### src/rtl/stack_row_engine_pkg.sv
// rtl/stack_row_engine_pkg.sv - shared stacker types, widths and level-input helpers
package stacker_pkg;

  localparam int SPEED_W = 4;
  localparam int NBLK_W  = 3;

  typedef enum logic [2:0] {
    ST_IDLE,
    ST_LOAD,
    ST_MOVE,
    ST_RESOLVE,
    ST_OVER
  } state_e;

  typedef enum logic {
    DIR_RIGHT,
    DIR_LEFT
  } dir_e;

  // Speed 0 is not a legal level speed; run it as the slowest speed.
  function automatic logic [SPEED_W-1:0] speed_eff(input logic [SPEED_W-1:0] s);
    return (s == '0) ? SPEED_W'(1) : s;
  endfunction

  // A zero-width segment would be unplayable; run it as a single cell.
  function automatic logic [NBLK_W-1:0] num_blocks_eff(input logic [NBLK_W-1:0] n);
    return (n == '0) ? NBLK_W'(1) : n;
  endfunction

endpackage

### src/rtl/stack_row_engine_if.sv
// rtl/stack_row_engine_if.sv - player/level inputs and row display outputs of the engine
interface stack_row_engine_if #(
  parameter int COLS = 8
);
  import stacker_pkg::*;

  logic                 start;
  logic                 place;
  logic [SPEED_W-1:0]   speed;
  logic [NBLK_W-1:0]    num_blocks;
  logic [COLS-1:0]      row_mask;
  logic [COLS-1:0]      prev_mask;
  logic [4:0]           row_count;
  logic                 next_signal;
  logic                 fail;
  logic                 win;
  logic                 busy;

  modport slave (
    input  start, place, speed, num_blocks,
    output row_mask, prev_mask, row_count, next_signal, fail, win, busy
  );

  modport master (
    output start, place, speed, num_blocks,
    input  row_mask, prev_mask, row_count, next_signal, fail, win, busy
  );

endinterface

### src/rtl/stack_row_engine_step_ticker.sv
// rtl/stack_row_engine_step_ticker.sv - speed-dependent step pulse generator
module step_ticker
  import stacker_pkg::*;
#(
  parameter int TICK_BASE = 2500000
) (
  input  logic               clk,
  input  logic               resetn,
  input  logic [SPEED_W-1:0] speed_i,
  input  logic               enable_i,
  output logic               step_o
);

  localparam int CW = $clog2(TICK_BASE * 15 + 1);

  logic [CW-1:0] cnt_q;
  logic [CW-1:0] period_m1;

  // Period follows speed live; >= keeps a shortened period from waiting for a wrap.
  always_comb begin
    period_m1 = CW'(TICK_BASE * (16 - int'(speed_eff(speed_i))) - 1);
    step_o    = enable_i && (cnt_q >= period_m1);
  end

  // Count cycles while enabled, restart on each step or whenever disabled.
  always_ff @(posedge clk) begin
    if (!resetn || !enable_i) begin
      cnt_q <= '0;
    end else if (cnt_q >= period_m1) begin
      cnt_q <= '0;
    end else begin
      cnt_q <= cnt_q + CW'(1);
    end
  end

endmodule

### src/rtl/stack_row_engine.sv
// rtl/stack_row_engine.sv - sweeping segment, placement resolution and game progress
module stack_row_engine
  import stacker_pkg::*;
#(
  parameter int COLS      = 8,
  parameter int ROWS      = 12,
  parameter int TICK_BASE = 2500000
) (
  input  logic                clk,
  input  logic                resetn,
  stack_row_engine_if.slave   bus
);

  state_e          state_q;
  dir_e            dir_q;
  dir_e            dir_d;
  logic [4:0]      pos_q;
  logic [4:0]      pos_d;
  logic [4:0]      w_q;
  logic [4:0]      w_load_d;
  logic [4:0]      cw_q;
  logic [COLS-1:0] row_mask_q;
  logic [COLS-1:0] prev_mask_q;
  logic [COLS-1:0] ov_d;
  logic [4:0]      row_count_q;
  logic [4:0]      row_count_d;
  logic            next_q;
  logic            fail_q;
  logic            win_q;
  logic            busy_q;
  logic            step;

  function automatic logic [COLS-1:0] mask_of(input logic [4:0] w, input logic [4:0] pos);
    logic [31:0] m;
    m = ((32'd1 << w) - 32'd1) << pos;
    return m[COLS-1:0];
  endfunction

  function automatic logic [4:0] popcount(input logic [COLS-1:0] v);
    logic [4:0] c;
    c = '0;
    for (int i = 0; i < COLS; i++) begin
      c = c + 5'(v[i]);
    end
    return c;
  endfunction

  step_ticker #(
    .TICK_BASE(TICK_BASE)
  ) u_ticker (
    .clk      (clk),
    .resetn   (resetn),
    .speed_i  (bus.speed),
    .enable_i (state_q == ST_MOVE),
    .step_o   (step)
  );

  // Segment width for the next row, overlap of the current drop and the next sweep position.
  always_comb begin
    logic [4:0] nbe;
    logic [4:0] lim;
    nbe = 5'(num_blocks_eff(bus.num_blocks));
    if (row_count_q == '0) begin
      lim = nbe;
    end else begin
      lim = (nbe < cw_q) ? nbe : cw_q;
    end
    w_load_d    = (lim > 5'(COLS)) ? 5'(COLS) : lim;
    ov_d        = row_mask_q & prev_mask_q;
    row_count_d = row_count_q + 5'd1;

    pos_d = pos_q;
    dir_d = dir_q;
    if (w_q >= 5'(COLS)) begin
      pos_d = '0;
    end else if (dir_q == DIR_RIGHT) begin
      if ((6'(pos_q) + 6'(w_q) + 6'd1) > 6'(COLS)) begin
        dir_d = DIR_LEFT;
        pos_d = pos_q - 5'd1;
      end else begin
        pos_d = pos_q + 5'd1;
      end
    end else begin
      if (pos_q == '0) begin
        dir_d = DIR_RIGHT;
        pos_d = pos_q + 5'd1;
      end else begin
        pos_d = pos_q - 5'd1;
      end
    end
  end

  // Game FSM with all display and pulse outputs registered.
  always_ff @(posedge clk) begin
    if (!resetn) begin
      state_q     <= ST_IDLE;
      dir_q       <= DIR_RIGHT;
      pos_q       <= '0;
      w_q         <= '0;
      cw_q        <= '0;
      row_mask_q  <= '0;
      prev_mask_q <= '1;
      row_count_q <= '0;
      next_q      <= 1'b0;
      fail_q      <= 1'b0;
      win_q       <= 1'b0;
      busy_q      <= 1'b0;
    end else begin
      next_q <= 1'b0;
      fail_q <= 1'b0;
      win_q  <= 1'b0;
      case (state_q)
        ST_IDLE: begin
          if (bus.start) begin
            state_q <= ST_LOAD;
            busy_q  <= 1'b1;
          end
        end
        ST_LOAD: begin
          w_q        <= w_load_d;
          pos_q      <= '0;
          dir_q      <= DIR_RIGHT;
          row_mask_q <= mask_of(w_load_d, 5'd0);
          state_q    <= ST_MOVE;
        end
        ST_MOVE: begin
          // A drop on a step cycle resolves the mask the player actually saw.
          if (bus.place) begin
            state_q <= ST_RESOLVE;
          end else if (step) begin
            pos_q      <= pos_d;
            dir_q      <= dir_d;
            row_mask_q <= mask_of(w_q, pos_d);
          end
        end
        ST_RESOLVE: begin
          if (ov_d != '0) begin
            prev_mask_q <= ov_d;
            cw_q        <= popcount(ov_d);
            row_count_q <= row_count_d;
            next_q      <= 1'b1;
            if (row_count_d == 5'(ROWS)) begin
              win_q   <= 1'b1;
              state_q <= ST_OVER;
              busy_q  <= 1'b0;
            end else begin
              state_q <= ST_LOAD;
            end
          end else begin
            fail_q  <= 1'b1;
            state_q <= ST_OVER;
            busy_q  <= 1'b0;
          end
        end
        ST_OVER: begin
          if (bus.start) begin
            row_count_q <= '0;
            prev_mask_q <= '1;
            state_q     <= ST_LOAD;
            busy_q      <= 1'b1;
          end
        end
        default: begin
          state_q <= ST_IDLE;
          busy_q  <= 1'b0;
        end
      endcase
    end
  end

  assign bus.row_mask    = row_mask_q;
  assign bus.prev_mask   = prev_mask_q;
  assign bus.row_count   = row_count_q;
  assign bus.next_signal = next_q;
  assign bus.fail        = fail_q;
  assign bus.win         = win_q;
  assign bus.busy        = busy_q;

endmodule

### src/flat_wrapper.sv
// flat-port wrapper written by rule: the top's interface ports become plain ports
module stack_row_engine_flat import stacker_pkg::*;
#(
  parameter int COLS      = 8,
  parameter int ROWS      = 12,
  parameter int TICK_BASE = 2500000
)
  (clk, resetn, bus_start, bus_place, bus_speed, bus_num_blocks, bus_row_mask, bus_prev_mask, bus_row_count, bus_next_signal, bus_fail, bus_win, bus_busy);
  stack_row_engine_if #(.COLS(COLS)) bus_i ();
  input  logic clk;
  input  logic resetn;
  input wire logic [$bits(bus_i.start)-1:0] bus_start;
  input wire logic [$bits(bus_i.place)-1:0] bus_place;
  input wire logic [$bits(bus_i.speed)-1:0] bus_speed;
  input wire logic [$bits(bus_i.num_blocks)-1:0] bus_num_blocks;
  output wire logic [$bits(bus_i.row_mask)-1:0] bus_row_mask;
  output wire logic [$bits(bus_i.prev_mask)-1:0] bus_prev_mask;
  output wire logic [$bits(bus_i.row_count)-1:0] bus_row_count;
  output wire logic [$bits(bus_i.next_signal)-1:0] bus_next_signal;
  output wire logic [$bits(bus_i.fail)-1:0] bus_fail;
  output wire logic [$bits(bus_i.win)-1:0] bus_win;
  output wire logic [$bits(bus_i.busy)-1:0] bus_busy;
  assign bus_i.start = bus_start;
  assign bus_i.place = bus_place;
  assign bus_i.speed = bus_speed;
  assign bus_i.num_blocks = bus_num_blocks;
  assign bus_row_mask = bus_i.row_mask;
  assign bus_prev_mask = bus_i.prev_mask;
  assign bus_row_count = bus_i.row_count;
  assign bus_next_signal = bus_i.next_signal;
  assign bus_fail = bus_i.fail;
  assign bus_win = bus_i.win;
  assign bus_busy = bus_i.busy;
  stack_row_engine #(.COLS(COLS), .ROWS(ROWS), .TICK_BASE(TICK_BASE)) u_core (.clk(clk), .resetn(resetn), .bus(bus_i));
endmodule
### config.mk
export PLATFORM = asap7
export DESIGN_NAME = stack_row_engine_flat
export DESIGN_NICKNAME = d
export VERILOG_FILES = /design/src/rtl/stack_row_engine_pkg.sv /design/src/rtl/stack_row_engine_if.sv /design/src/rtl/stack_row_engine_step_ticker.sv /design/src/rtl/stack_row_engine.sv /design/src/flat_wrapper.sv
export SDC_FILE = /design/constraint.sdc
export NUM_CORES = 1
export LEC_CHECK = 0
export ABC_AREA = 1
export ABC_CLOCK_PERIOD_IN_PS = 570
export BUFFER_PORTS_ARGS = -buffer_cell BUFx4_ASAP7_75t_R
export CAP_MARGIN = 30
export CORE_ASPECT_RATIO = 1.25
export CORE_UTILIZATION = 65
export CORNER = BC
export CTS_CLUSTER_SIZE = 16
export DETAILED_ROUTE_END_ITERATION = 10
export PLACE_DENSITY = 0.9
export SLEW_MARGIN = 0
export SYNTH_ARGS = -nofsm -noshare
export SYNTH_HDL_FRONTEND = slang
export SYNTH_SLANG_ARGS = --single-unit
### constraint.sdc
# times in ps, capacitances in fF
create_clock -name clk -period 570 [get_ports clk]
set_clock_uncertainty 10 [all_clocks]
set_input_delay 57 -clock clk [delete_from_list [all_inputs] [get_ports clk]]
set_output_delay 57 -clock clk [all_outputs]
set_load 1 [all_outputs]
### asap7_excerpts/config.mk
# From asap7/config.mk (excerpt)
# A value set with ?= is a default, which the design's own settings replace.
export DONT_USE_CELLS          = *x1p*_ASAP7* *xp*_ASAP7*
export DONT_USE_CELLS          += SDF* ICG*
export MIN_ROUTING_LAYER       ?= M2
export MIN_CLK_ROUTING_LAYER   ?= M4
export MAX_ROUTING_LAYER       ?= M7
### asap7_excerpts/tech.lef
# From asap7/lef/asap7_tech_1x_201209.lef (excerpt)
LAYER M1
  TYPE ROUTING ;
  DIRECTION VERTICAL ;
  PITCH 0.036 ;
  WIDTH 0.018 ;
END M1
LAYER M2
  TYPE ROUTING ;
  DIRECTION HORIZONTAL ;
  WIDTH 0.018 ;
  PITCH 0.045 0.036 ;
END M2
LAYER M3
  TYPE ROUTING ;
  DIRECTION VERTICAL ;
  PITCH 0.036 ;
  WIDTH 0.018 ;
END M3
LAYER M4
  TYPE ROUTING ;
  DIRECTION HORIZONTAL ;
  PITCH 0.048 ;
  WIDTH 0.024 ;
END M4
LAYER M5
  TYPE ROUTING ;
  DIRECTION VERTICAL ;
  PITCH 0.048 ;
  WIDTH 0.024 ;
END M5
LAYER M6
  TYPE ROUTING ;
  DIRECTION HORIZONTAL ;
  PITCH 0.064 ;
  WIDTH 0.032 ;
END M6
LAYER M7
  TYPE ROUTING ;
  DIRECTION VERTICAL ;
  PITCH 0.064 ;
  WIDTH 0.032 ;
  TYPE ROUTING ;
  DIRECTION VERTICAL ;
END M7
# From asap7/lef/asap7sc7p5t_28_R_1x_220121a.lef (excerpt)
SITE asap7sc7p5t
  CLASS CORE ;
  SIZE 0.054 BY 0.270 ;
END asap7sc7p5t
### asap7_excerpts/setRC.tcl
# From asap7/setRC.tcl (excerpt)
# kohm/um and fF/um, for estimates until the routed wires are extracted.
set_layer_rc -layer M2 -resistance 4.62311E-02 -capacitance 1.84542E-01
set_layer_rc -layer M3 -resistance 3.63251E-02 -capacitance 1.53955E-01
set_layer_rc -layer M4 -resistance 2.03083E-02 -capacitance 1.89434E-01
set_layer_rc -layer M5 -resistance 1.93005E-02 -capacitance 1.71593E-01
set_layer_rc -layer M6 -resistance 1.18619E-02 -capacitance 1.76146E-01
set_layer_rc -layer M7 -resistance 1.25311E-02 -capacitance 1.47030E-01
set_wire_rc -signal -resistance 3.23151E-02 -capacitance 1.73323E-01
set_wire_rc -clock -resistance 5.13971E-02 -capacitance 1.44549E-01
### asap7_excerpts/cells.lib
/* An excerpt, not the whole library; the values are those that the flow read. It holds, for a
   selection of cell families, the type with the most instances after synthesis of run 1. It also
   covers part of the worst setup path after layout of run 1. Delay tables are given for some arcs
   of that path. Where several tables fit an arc's edges, the slowest sets its delay; tables that
   set no delay on this path are left out. Further tables are examples, with their first few index
   points only. All files have the units and conditions of the first. Other cells, attributes and
   tables are omitted. */
/* asap7/lib/NLDM/asap7sc7p5t_AO_RVT_FF_nldm_211120.lib.gz */
library (asap7sc7p5t_AO_RVT_FF_nldm_211120) {
  delay_model : table_lookup;
  capacitive_load_unit (1,ff);
  leakage_power_unit : "1pW";
  time_unit : "1ps";
  voltage_unit : "1V";
  nom_temperature : 0;
  nom_voltage : 0.77;
  operating_conditions (PVT_0P77V_0C) {
    process : 1;
    temperature : 0;
    voltage : 0.77;
  }
  lu_table_template (delay_template_7x7_x1) {
    variable_1 : input_net_transition;
    variable_2 : total_output_net_capacitance;
  }
  cell (AOI21x1_ASAP7_75t_R) {
    area : 0.11664;
    pin (Y) {
      direction : output;
      function : "(!A1 * !B) + (!A2 * !B)";
      max_capacitance : 23.04;
      timing () {
        related_pin : "B";
        timing_sense : negative_unate;
        timing_type : combinational;
        when : "(A1 * !A2)";
        cell_rise (delay_template_7x7_x1) {
          index_1 ("5, 10, 20, 40, 80, 160, 320");
          index_2 ("0.36, 0.72, 1.44, 2.88, 5.76, 11.52, 23.04");
          values ( \
            "6.58224, 7.57425, 9.47029, 13.229, 20.5693, 35.1955, 64.3612", \
            "8.05003, 9.04459, 10.9626, 14.6989, 22.0752, 36.696, 65.8836", \
            "10.1169, 11.4443, 13.8547, 17.8818, 25.2913, 39.8242, 68.9943", \
            "12.9424, 14.6526, 17.8209, 23.0963, 31.6689, 46.3363, 75.462", \
            "16.785, 19.029, 23.0274, 29.9133, 41.2563, 59.0409, 88.1461", \
            "22.3696, 25.2988, 30.3598, 39.3327, 54.1722, 77.5126, 113.554", \
            "30.5717, 34.2711, 40.972, 52.4448, 71.599, 102.22, 149.492" \
          );
        }
      }
    }
    pin (A1) {
      direction : input;
      capacitance : 1.23979;
    }
    pin (A2) {
      direction : input;
      capacitance : 1.08977;
    }
    pin (B) {
      direction : input;
      capacitance : 1.24162;
    }
  }
}
/* asap7/lib/NLDM/asap7sc7p5t_INVBUF_RVT_FF_nldm_220122.lib.gz */
library (asap7sc7p5t_INVBUF_RVT_FF_nldm_211120) {
  cell (INVx1_ASAP7_75t_R) {
    area : 0.04374;
    leakage_power () {
      value : 32.6162;
    }
    pin (Y) {
      direction : output;
      function : "!A";
      max_capacitance : 46.08;
    }
    pin (A) {
      direction : input;
      capacitance : 0.683716;
    }
  }
}
/* asap7/lib/NLDM/asap7sc7p5t_SIMPLE_RVT_FF_nldm_211120.lib.gz */
library (asap7sc7p5t_SIMPLE_RVT_FF_nldm_250407) {
  lu_table_template (delay_template_7x7) {
    variable_1 : input_net_transition;
    variable_2 : total_output_net_capacitance;
  }
  cell (AND3x4_ASAP7_75t_R) {
    area : 0.20412;
    pin (Y) {
      direction : output;
      function : "(A * B * C)";
      max_capacitance : 184.32;
      timing () {
        related_pin : "A";
        timing_sense : positive_unate;
        timing_type : combinational;
        cell_fall (delay_template_7x7) {
          index_1 ("5, 10, 20, 40, 80, 160, 320");
          index_2 ("2.88, 5.76, 11.52, 23.04, 46.08, 92.16, 184.32");
          values ( \
            "17.0091, 19.4807, 23.5707, 30.7913, 44.4853, 71.5278, 125.415", \
            "18.6699, 21.1227, 25.23, 32.4551, 46.1569, 73.1899, 127.084", \
            "21.9966, 24.4454, 28.5564, 35.7912, 49.5017, 76.5257, 130.418", \
            "27.5416, 30.0981, 34.3032, 41.593, 55.2894, 82.3179, 136.224", \
            "35.4011, 38.1602, 42.5561, 50.0237, 63.8802, 90.8769, 144.778", \
            "46.7162, 49.7926, 54.5712, 62.287, 76.2523, 103.268, 157.198", \
            "63.364, 66.8129, 72.1177, 80.4668, 94.6754, 121.648, 175.415" \
          );
        }
      }
    }
    pin (A) {
      direction : input;
      capacitance : 1.08526;
    }
    pin (B) {
      direction : input;
      capacitance : 1.04071;
    }
    pin (C) {
      direction : input;
      capacitance : 1.07619;
    }
  }
  cell (NAND2x1_ASAP7_75t_R) {
    area : 0.08748;
    cell_leakage_power : 73.0228;
    leakage_power () {
      value : 73.0228;
    }
    pin (Y) {
      direction : output;
      function : "(!A) + (!B)";
      max_capacitance : 46.08;
    }
    pin (A) {
      direction : input;
      capacitance : 1.07898;
    }
    pin (B) {
      direction : input;
      capacitance : 1.08055;
    }
  }
  cell (NOR2x1_ASAP7_75t_R) {
    area : 0.08748;
    cell_leakage_power : 45.8729;
    leakage_power () {
      value : 45.8729;
    }
    pin (Y) {
      direction : output;
      function : "(!A * !B)";
      max_capacitance : 46.08;
    }
    pin (A) {
      direction : input;
      capacitance : 1.08944;
    }
    pin (B) {
      direction : input;
      capacitance : 1.10419;
    }
  }
}
/* asap7/lib/NLDM/asap7sc7p5t_SEQ_RVT_FF_nldm_220123.lib */
library (asap7sc7p5t_SEQ_RVT_FF_nldm_220123) {
  power_lut_template (passive_power_template_7x1) {
    variable_1 : input_transition_time;
  }
  cell (DFFHQNx1_ASAP7_75t_R) {
    area : 0.2916;
    leakage_power () {
      value : 150.698;
    }
    pin (QN) {
      direction : output;
      function : "IQN";
      max_capacitance : 46.08;
    }
    pin (CLK) {
      direction : input;
      capacitance : 0.52201;
      internal_power () {
        when : "(!D * !QN)";
        fall_power (passive_power_template_7x1) {
          index_1 ("5, 10, 20");
          values ( \
            "0.729938, 0.724046, 0.718802" \
          );
        }
      }
    }
    pin (D) {
      direction : input;
      capacitance : 0.62135;
    }
    ff (IQN,IQNN) {
      clocked_on : "CLK";
      next_state : "!D";
    }
  }
}
## The excerpt's cells in the synthesized netlist of run 1

Cells by type:

| library cell | number | area of all instances (sq um) |
|---|---|---|
| INVx1 | 133 | 5.817 |
| NAND2x1 | 93 | 8.136 |
| NOR2x1 | 71 | 6.211 |
| DFFHQNx1 | 67 | 19.537 |
| AOI21x1 | 54 | 6.299 |
| AND3x4 | 16 | 3.266 |
| other types (34) | 279 | 31.989 |
| all cells | 713 | 81.254 |

## Cell delays on the worst setup path of the routed design of run 1

With extracted wires. A load is pins plus wire; the timer also models wire resistance, so a delay can differ from the table's value at that load.

- Path kind: input to register
- Arrival at the input port: 57.0 ps

Arc by arc:

| library cell | arc | transitions | input wire delay (ps) | input transition (ps) | fanout | load (fF) | cell delay (ps) | arrival at the output (ps) |
|---|---|---|---|---|---|---|---|---|
| BUFx4 | A->Y | rise->rise | 0.0 | 0.1 | 13 | 15.49 | 24.6 | 81.7 |
| INVx1 | A->Y | rise->fall | 3.3 | 32.1 | 6 | 6.73 | 26.9 | 111.9 |
| AOI21x1 | B->Y | fall->rise | 0.4 | 39.6 | 2 | 2.53 | 21.6 | 133.9 |
| NOR2x1 | B->Y | rise->fall | 0.3 | 26.9 | 1 | 2.28 | 15.1 | 149.3 |
| NOR2x2 | B->Y | fall->rise | 0.2 | 18.2 | 5 | 5.61 | 15.5 | 165.0 |
| INVx1 | A->Y | rise->fall | 0.5 | 22.2 | 2 | 2.60 | 13.8 | 179.3 |
| NAND2x1 | B->Y | fall->rise | 0.3 | 18.1 | 2 | 1.93 | 13.7 | 193.3 |
| AND2x2 | B->Y | rise->rise | 0.1 | 18.4 | 1 | 1.41 | 18.2 | 211.6 |
| INVx2 | A->Y | rise->fall | 0.1 | 8.5 | 1 | 2.19 | 6.2 | 217.9 |
| NOR2x2 | A->Y | fall->rise | 0.1 | 7.7 | 3 | 3.59 | 10.3 | 228.3 |
| NAND3x1 | A->Y | rise->fall | 0.3 | 15.9 | 2 | 2.19 | 11.0 | 239.7 |
| OAI21x1 | A1->Y | fall->rise | 0.2 | 17.4 | 15 | 23.93 | 67.5 | 307.4 |
| NOR2x2 | B->Y | rise->fall | 3.4 | 151.1 | 23 | 25.10 | 70.8 | 381.7 |
| AND3x4 | A->Y | fall->fall | 5.0 | 105.5 | 1 | 0.83 | 37.0 | 423.6 |

- Arrival: 423.7 ps
- Data required time: 604.1 ps
- Setup slack: 180.4 ps

==> results of run 1 <==
-- flip-flops by register name, summed over array words and instances (netlist names) --
name / count
u_core.pos_q: 5
u_core.cw_q: 4
u_core.u_ticker.cnt_q: 26
u_core.bus.win: 1
u_core.bus.row_mask: 8
u_core.bus.next_signal: 1
u_core.bus.fail: 1
u_core.dir_q: 1
u_core.w_q: 3
u_core.bus.prev_mask: 8
u_core.bus.row_count: 5
u_core.bus.busy: 1
u_core.state_q: 3
-- worst paths after layout --
check,startpoint,endpoint,slack (ps),cells after the start
setup / recovery,bus_speed[2],u_core.u_ticker.cnt_q[14],180,14
hold / removal,u_core.cw_q[0],u_core.cw_q[0],27,1
setup reg to reg,u_core.state_q[1],u_core.u_ticker.cnt_q[14],182,10
hold reg to reg,u_core.cw_q[0],u_core.cw_q[0],27,1
-- cell type report --
class	count	area, um^2	share of cell area (%)
well taps	92	2.68	3.08
flip-flops and latches	67	19.5	22.4
clock inverters	3	0.248	0.284
repair buffers	36	3.72	4.26
clock buffers	13	1.34	1.54
inverters	138	6.14	7.04
multi-input cells	488	53.5	61.4
-- placed cells by master (no fill, tap or decap), types with 4 or more instances in the layout --
cell type,instances
NAND3x1,21
AND3x4,16
XOR2x2,17
BUFx4,44
AOI21x1,54
DFFHQNx1,67
INVx2,4
AND2x2,28
OR4x1,5
OA21x2,19
NAND2x1,93
NOR2x2,4
AND3x1,25
INVx1,133
NOR3x1,7
NOR2x1,71
AO21x1,35
OAI21x1,58
-- kinds of logic after synthesis --
family	after synthesis	share of synthesized area (%)
flops	67	24.0
fa+ha+maj	4	0.915
buf+inv	158	10.1
simple gates	284	36.3
xor+xnor	21	4.16
compound gates	179	24.5
-- per-stage QoR --
| stage | instance area (um^2) | util, % | instances | total power [mW] |
|---|---|---|---|---|
| 5_1_grt | 87.2 | 70.7 | 837 | 0.607 |
| 3_3_place_gp | 85.5 | 69.3 | 820 | 0.468 |
| 3_5_place_dp | 85.6 | 69.4 | 821 | 0.474 |
| 6_report | 87.2 | 70.7 | 837 | 0.591 |
| 2_1_floorplan | 81.3 | - | 713 | 0.444 |
| 4_1_cts | 87.2 | 70.7 | 837 | 0.591 |
-- where the power goes --
| part | total, mW | internal (mW) | switching (mW) |
|---|---|---|---|
| registers | 0.214 | 0.200 | 0.0147 |
| logic | 0.255 | 0.0937 | 0.161 |
| clock network | 0.122 | 0.0556 | 0.0664 |
| total | 0.591 | 0.349 | 0.242 |
-- per-layer routing --
metal | part of all wire (%) | global-route usage [%] | wire length, um
M2 | 33 | 19.5 | 464
M3 | 58 | 24.3 | 816
M4 | 6.5 | 1.85 | 92
M5 | 2.8 | 2.89 | 40
M6 | 0 | 0 | 0
M7 | 0 | 0 | 0
-- synthesized netlist by cell type (2+ instances only) --
| master | instances | share of area, % |
|---|---|---|
| INVx1 | 133 | 7.2 |
| NAND2x1 | 93 | 10 |
| NOR2x1 | 71 | 7.6 |
| DFFHQNx1 | 67 | 24 |
| OAI21x1 | 58 | 8.3 |
| AOI21x1 | 54 | 7.8 |
| AO21x1 | 35 | 3.8 |
| AND2x2 | 28 | 3.0 |
| AND3x1 | 25 | 2.7 |
| NAND3x1 | 21 | 4.1 |
| OA21x2 | 19 | 2.4 |
| XOR2x2 | 17 | 3.4 |
| AND3x4 | 16 | 4.0 |
| BUFx2 | 10 | 0.90 |
| BUFx6f | 7 | 1.3 |
| NOR3x1 | 7 | 1.4 |
| OR4x1 | 5 | 0.63 |
| INVx2 | 4 | 0.29 |
| NOR2x2 | 4 | 0.72 |
| AND4x1 | 3 | 0.38 |
| AOI211x1 | 3 | 0.65 |
| AOI22x1 | 3 | 0.54 |
| FAx1 | 3 | 0.75 |
| OA211x2 | 3 | 0.43 |
| OR2x2 | 3 | 0.32 |
| XNOR2x2 | 3 | 0.59 |
| BUFx3 | 2 | 0.22 |
| NAND2x2 | 2 | 0.36 |
| OR3x1 | 2 | 0.22 |
| OR5x1 | 2 | 0.29 |
-- worst reg2reg max path, stage by stage, from the launching register on --
cell      delay (ps)
DFFHQNx1          47
INVx1             14
AND3x1            40
INVx1             42
AOI21x1           22
OAI21x1           10
AO21x1            21
AOI21x1           13
OAI21x1           53
NOR2x2            71
AND3x4            37
==> summary.txt, run 1 <==
Starting DRT DRC Count - 92
Final Hold Vio Count - 0
Req. time, crit path - 604 ps
Routability congestion estimate - 0.567
Worst rel slew slack - 45.6%
Max incr delay on CP - 71 ps
Avg Vias per Cell - 6.64
Resized cells post-CTS - 0
CORE AREA - 123 um^2
Clock-pin slew on the worst setup and hold paths - 16 ps
Worst Path Arrival - 424 ps
Gr usage total - 10.2%
DRC - 0
Starting density of the core - 65.8%
ANT nets after route - 0
Status - complete, no violations
Overflow after GRT - 0
WS Path Type - in2reg
Port Buffers - 35
Nets - 754
Distinct cells, synth - 40
Clk buf depth - 2
Cell Area, Synth - 81.3 um^2
Root Driver - BUFx4
Post-Synthesis Cells - 713
Max frequency - 2.57 GHz
WP buf/inv - 4
Crit-path slowest cell - NOR2x2
Antenna fix cells - 0
FILL cells - 585
CTS tree - built
CP cell instances - BUFx4 -> INVx1 -> AOI21x1 -> NOR2x1 -> NOR2x2 -> INVx1 -> NAND2x1 -> AND2x2 -> INVx2 -> NOR2x2 -> NAND3x1 -> OAI21x1 -> NOR2x2 -> AND3x4
Min cycle time layout - 390 ps
Pre-CTS setup slack - 132 ps
Max-Cap Viols - 0
Die width - 12 um
Fin crit share - 68.4%
Synth warnings - 1
H-tree depth - 3
Setup tns final - 0 ps
Wire per inst - 1.69 um
Sink Count - 67
Syn nets - 727
Seq/Total Area, Yosys - 24.0%
Area Growth Syn to Fin - 7.32%
Vias in the first global route - 5445
Primary FF master, synth - DFFHQNx1
Crit-path max FO - 23
Hpwl dp - 1180 um
Via Count - 5559
CP Capture Type - flip-flop
Cts hold-fix bufs - 0
Die Ht - 14.5 um
Cts bufs inserted - 9
Cell family with most CP delay - simple AND/OR/NAND/NOR gates
Share of cells above drive strength 1 - 20.9%
Slew Viols, Final - 0
Clk Latency, worst-skew pair - 47 ps
Number of core rows - 46
Worst slew pin tran - 174 ps
# setup viols final - 0
Post-CTS setup buffers - 0
CP most frequent cell - NOR2x2
Hold WS - 26.8 ps
Post-synth ARST share - 0%
Global-route wire length before repair - 2360 um
RSZ-0062 raised after global routing - no
Worst Hold Class - reg2reg
FF+latch count, synth - 67
Die area - 174 um^2
VDD IR max - 2.00 mV
Routed wire length - 1410 um
Largest net degree at the start of global routing - 24
Final worst setup slack - 180 ps
Leak - 56.5 nW
Drt first pass iters - 3
CP Launch Type - primary input
Syn Area/Cell - 0.114 um^2
Pwr per Cell Area - 6780 mW/mm^2
# IOs - 36
Power figures use the tool's default switching activity.
==> run 2, diff against run 1 <==
ABC_CLOCK_PERIOD_IN_PS = 360   (was 570)
CORE_UTILIZATION = 62   (was 65)
PLACE_DENSITY = 0.87   (was 0.9)
clock period = 360 ps   (was 570 ps; I/O delays follow)
==> summary.txt, run 2 (same netlist as run 1, synthesis figures left out) <==
Status - complete, no violations
Setup tns final - 0 ps (unchanged)
Reg with most FFs - u_core.u_ticker.cnt_q
Die width - 12.2 um (+2.0%)
Clock-pin slew on the worst setup and hold paths - 17 ps (about the same)
Port Buffers - 35 (unchanged)
Starting DRT DRC Count - 131 (+42%)
Pre-CTS setup slack - 24.5 ps (-107 ps)
Area Growth Syn to Fin - 8.09%
Die Ht - 14.8 um (+2.1%)
Nets - 757 (+0.40%)
DRC - 0 (unchanged)
Req. time, crit path - 389 ps (-215 ps)
Global-route wire length before repair - 2370 um (+0.51%)
Die area - 181 um^2 (+4.1%)
Routability congestion estimate - 0.563 (-0.79%)
Overflow after GRT - 0 (unchanged)
CP Capture Type - flip-flop
Max reg flops - 26 (unchanged)
Power Total - 979 uW (+66%)
Placed Instances - 826 (+0.61%)
Antenna fix cells - 0 (unchanged)
Drt first pass iters - 3 (unchanged)
Clk pwr share - 23.9% (+3.3 points)
Vias in the first global route - 5454 (+0.17%)
H-tree depth - 3 (unchanged)
Via Count - 5604 (+0.81%)
Core Util, Final - 67.8% (-2.8 points)
Wire per inst - 1.69 um (about the same)
Max-Cap Viols - 0 (unchanged)
Most common cell after layout, fill and taps aside - INVx1
Final Hold Vio Count - 0 (unchanged)
Gr usage total - 10.0% (-0.15 points)
# setup viols final - 0 (unchanged)
Resized cells post-CTS - 0 (unchanged)
Design area - 87.8 um^2 (+0.72%)
CP Launch Type - flip-flop
WS Path Type - reg2reg
Share of cells above drive strength 1 - 21.2% (+0.21 points)
Crit-path max FO - 6 (-74%)
Worst rel slew slack - 55.6% (+10 points)
CORE AREA - 130 um^2 (+5.0%)
RSZ-0062 raised after global routing - no
VDD IR max - 3.23 mV (+61%)
Comb pwr share - 41.5% (-1.6 points)
Most frequent cells in the layout - INVx1 (133), NAND2x1 (93), NOR2x1 (71), DFFHQNx1 (67), OAI21x1 (58)
Slew Viols, Final - 0 (unchanged)
Clk buf depth - 2 (unchanged)
Avg Vias per Cell - 6.66 (+0.33%)
Pwr per Cell Area - 11200 mW/mm^2 (+65%)
P_int - 595 uW (+71%)
# IOs - 36 (unchanged)
Fin crit share - 92.8%
Starting density of the core - 62.7% (-3.1 points)
Flop pwr share - 34.6% (-1.7 points)
FILL cells - 623 (+6.5%)
Sink Count - 67 (unchanged)
Post-Layout Cell Count - 841 (+0.48%)
Cts hold-fix bufs - 0 (unchanged)
Clk Latency, worst-skew pair - 47 ps (about the same)
Hpwl dp - 1160 um (-1.9%)
ANT nets after route - 0 (unchanged)
Worst Hold Class - in2reg
Sw Pwr - 384 uW (+59%)
Min cycle time layout - 334 ps
Largest net degree at the start of global routing - 24 (unchanged)
Post-CTS setup buffers - 0 (unchanged)
Switching share of power - 39.2% (-1.7 points)
Root Driver - BUFx4
Hold WS - 7.27 ps (-19.5 ps)
Routed wire length - 1420 um (+0.50%)
CTS tree - built
Cts bufs inserted - 9 (unchanged)
Worst slew pin tran - 142 ps (-32.0 ps)
Worst Path Arrival - 364 ps (-60 ps)
Max frequency - 2.99 GHz
Number of core rows - 47 (+2.2%)
Final worst setup slack - 25.8 ps (-155 ps)
Leak - 57.2 nW (+1.2%)
Placed inst area - 85.9 um^2 (+0.31%)
## run 2: final timing paths
path         cells after the start                     start  slack [ps]                   endpoint
max                             12  u_core.u_ticker.cnt_q[0]          26  u_core.u_ticker.cnt_q[24]
min                              2                    resetn           7  u_core.u_ticker.cnt_q[16]
max reg2reg                     12  u_core.u_ticker.cnt_q[0]          26  u_core.u_ticker.cnt_q[24]
min reg2reg                      1            u_core.cw_q[0]          28             u_core.cw_q[0]
## run 2: power groups by stage
stage	combinational [mW]	clock, mW	sequential, mW
after floorplan	0.358	0	0.345
after global placement	0.399	0	0.350
after detailed placement	0.405	0	0.350
after CTS	0.406	0.234	0.340
after global routing	0.423	0.243	0.341
final	0.406	0.234	0.339
## run 2: layout make-up
class	instances	area (um^2)	area share, %
clock buffers	13	1.78	2.03
clock inverters	2	0.175	0.199
inverters	138	6.14	6.99
multi-input cells	488	53.5	61.0
flip-flops and latches	67	19.5	22.2
well taps	94	2.74	3.12
repair buffers	39	3.92	4.47
## run 2: critical path, stage by stage, from the launching register on
cell      delay [ps]
DFFHQNx1          46
NOR2x1            24
NAND3x1           29
NOR2x1            25
NAND2x2           19
NOR2x1            22
NAND2x1           26
NOR2x1            17
NAND2x1           23
NOR2x2            16
NAND2x1           18
XOR2x2            27
AND3x2            20
## run 2: layer usage
layer | GRT usage (%) | wire length [um] | vias to the layer above
M6 | 0 | 0 | 0
M4 | 2.12 | 101 | 37
M2 | 19.4 | 464 | 3001
M1 | - | - | 2323
M3 | 23.9 | 824 | 243
M5 | 2.26 | 30 | 0
M7 | 0 | 0 | -
==> run 3, diff against run 2 <==
--- a/config.mk
+++ b/config.mk
@@ -10,3 +10,3 @@
 export BUFFER_PORTS_ARGS = -buffer_cell BUFx4_ASAP7_75t_R
-export CAP_MARGIN = 30
+export CAP_MARGIN = 20
 export CORE_ASPECT_RATIO = 1.25
@@ -16,3 +16,3 @@
 export DETAILED_ROUTE_END_ITERATION = 10
-export PLACE_DENSITY = 0.87
+export PLACE_DENSITY_LB_ADDON = 0.1
 export SLEW_MARGIN = 0
--- a/constraint.sdc
+++ b/constraint.sdc
@@ -5,2 +5,2 @@
 set_output_delay 36 -clock clk [all_outputs]
-set_load 1 [all_outputs]
+set_load 5 [all_outputs]
==> summary.txt, run 3 (same netlist as run 1, synthesis figures left out) <==
Die width - 12.2 um (unchanged)
Status - complete, no violations
Reg with most FFs - u_core.u_ticker.cnt_q
Reg2reg end - u_core.u_ticker.cnt_q[24]
H-tree depth - 3 (unchanged)
Port Buffers - 35 (unchanged)
Leak - 57.4 nW (+0.38%)
Drt first pass iters - 3 (unchanged)
Clock-pin slew on the worst setup and hold paths - 20 ps (+3 ps)
WHS Endpoint - u_core.u_ticker.cnt_q[16]
Hpwl dp - 1210 um (+4.8%)
Final Hold Vio Count - 0 (unchanged)
M3 wire len - 878 um (+6.6%)
Design area - 88.6 um^2 (+0.93%)
Post-CTS setup buffers - 0 (unchanged)
Worst slew pin tran - 138 ps (-3.62 ps)
M4 routed WL - 85 um (-16%)
Root Driver - BUFx4
Die Ht - 14.8 um (unchanged)
Pre-CTS setup slack - 23.2 ps (-1.38 ps)
Core Util, Final - 68.4% (+0.63 points)
Most frequent cells in the layout - INVx1 (133), NAND2x1 (93), NOR2x1 (71), DFFHQNx1 (67), OAI21x1 (58)
Max frequency - 3.04 GHz (+1.5%)
Sink Count - 67 (unchanged)
Via Count - 5667 (+1.1%)
Nets - 759 (+0.26%)
Clk buf depth - 2 (unchanged)
Min cycle time layout - 329 ps (-5.03 ps)
Avg Vias per Cell - 6.71 (+0.76%)
VDD IR max - 4.84 mV (+50%)
Placed inst area - 86.1 um^2 (+0.20%)
Share of cells above drive strength 1 - 21.5% (+0.32 points)
Most common cell after layout, fill and taps aside - INVx1
Req. time, crit path - 390 ps (about the same)
# IOs - 36 (unchanged)
Max-Cap Viols - 0 (unchanged)
Starting density of the core - 62.7% (unchanged)
ANT nets after route - 0 (unchanged)
Resized cells post-CTS - 0 (unchanged)
WS Path Type - reg2reg
Worst Path Arrival - 359 ps (-5 ps)
Cts hold-fix bufs - 0 (unchanged)
FILL cells - 752 (+21%)
Starting DRT DRC Count - 86 (-34%)
DRC - 0 (unchanged)
Reg2Reg Setup Slack - 31 ps (+5 ps)
Fin crit share - 91.4% (-1.4 points)
Setup tns final - 0 ps (unchanged)
Clk Latency, worst-skew pair - 48 ps (about the same)
Overflow after GRT - 0 (unchanged)
Hold path startpoint - resetn
Area Growth Syn to Fin - 9.10%
Antenna fix cells - 0 (unchanged)
RSZ-0062 raised after global routing - no
Crit-path max FO - 6 (unchanged)
CTS tree - built
Max reg flops - 26 (unchanged)
Wire per inst - 1.75 um (+3.9%)
Number of core rows - 47 (unchanged)
Hold WS - 5.26 ps (-2.01 ps)
Wire length on M2 - 485 um (+4.5%)
Final worst setup slack - 30.9 ps (+5.03 ps)
Cts bufs inserted - 9 (unchanged)
CP Capture Type - flip-flop
Pwr per Cell Area - 11300 mW/mm^2 (+1.3%)
R2R cell count - 12 (unchanged)
Worst Hold Class - in2reg
Worst rel slew slack - 56.7% (+1.1 points)
# setup viols final - 0 (unchanged)
Die area - 181 um^2 (unchanged)
Worst hold path depth - 2 (unchanged)
Gr usage total - 10.7% (+0.69 points)
Worst R2R Start - u_core.u_ticker.cnt_q[0]
Slew Viols, Final - 0 (unchanged)
Routability congestion estimate - 0.539 (-4.2%)
CORE AREA - 130 um^2 (unchanged)
Global-route wire length before repair - 2510 um (+5.9%)
Largest net degree at the start of global routing - 24 (unchanged)
Vias in the first global route - 5658 (+3.7%)
CP Launch Type - flip-flop
Routed wire length - 1480 um (+4.2%)
[run 3: final cells by class]
class	instances	area, um^2	area share [%]
clock buffers	10	1.36	1.53
inverters	138	6.14	6.92
well taps	94	2.74	3.09
multi-input cells	488	53.5	60.4
clock inverters	6	1.24	1.40
flip-flops and latches	67	19.5	22.0
repair buffers	41	4.10	4.62
[run 3: critical path, cell delays in order, from the launching register on]
cell      delay (ps)
DFFHQNx1          47
NOR2x1            23
NAND3x1           29
NOR2x1            24
NAND2x2           19
NOR2x1            22
NAND2x1           25
NOR2x1            15
NAND2x1           22
NOR2x2            16
NAND2x1           18
XOR2x2            27
AND3x2            20
[run 3: worst max-delay path by stage]
stage	cells past startpoint	start	endpoint	slack, ps
final	12	u_core.u_ticker.cnt_q[0]	u_core.u_ticker.cnt_q[24]	31
after global routing	12	u_core.u_ticker.cnt_q[0]	u_core.u_ticker.cnt_q[24]	16
after CTS	12	u_core.u_ticker.cnt_q[0]	u_core.u_ticker.cnt_q[24]	29
after detailed placement	13	bus_speed[1]	u_core.u_ticker.cnt_q[4]	23
after global placement	13	bus_speed[1]	u_core.u_ticker.cnt_q[3]	30
after floorplan	12	u_core.u_ticker.cnt_q[0]	u_core.u_ticker.cnt_q[24]	53
[run 3: metal layers]
metal / track usage [%] / share of wire [%]
M7: 0 / 0
M3: 26.2 / 59
M2: 19.9 / 33
M4: 2.28 / 5.7
M6: 0 / 0
M5: 2.40 / 2.2
[run 3: metrics by stage]
step	cells	total power, mW
3_3_place_gp	828	0.771
3_5_place_dp	828	0.775
6_report	844	1.00
4_1_cts	844	1.00
5_1_grt	844	1.03
2_1_floorplan	713	0.721
[run 3: power by group]
part | switching [mW] | leakage (nW) | internal, mW | total (mW)
Clock | 0.128 | 1.64 | 0.111 | 0.238
Sequential | 0.0235 | 10.7 | 0.315 | 0.339
Combinational | 0.271 | 45.1 | 0.153 | 0.424
Total | 0.422 | 57.4 | 0.579 | 1.00
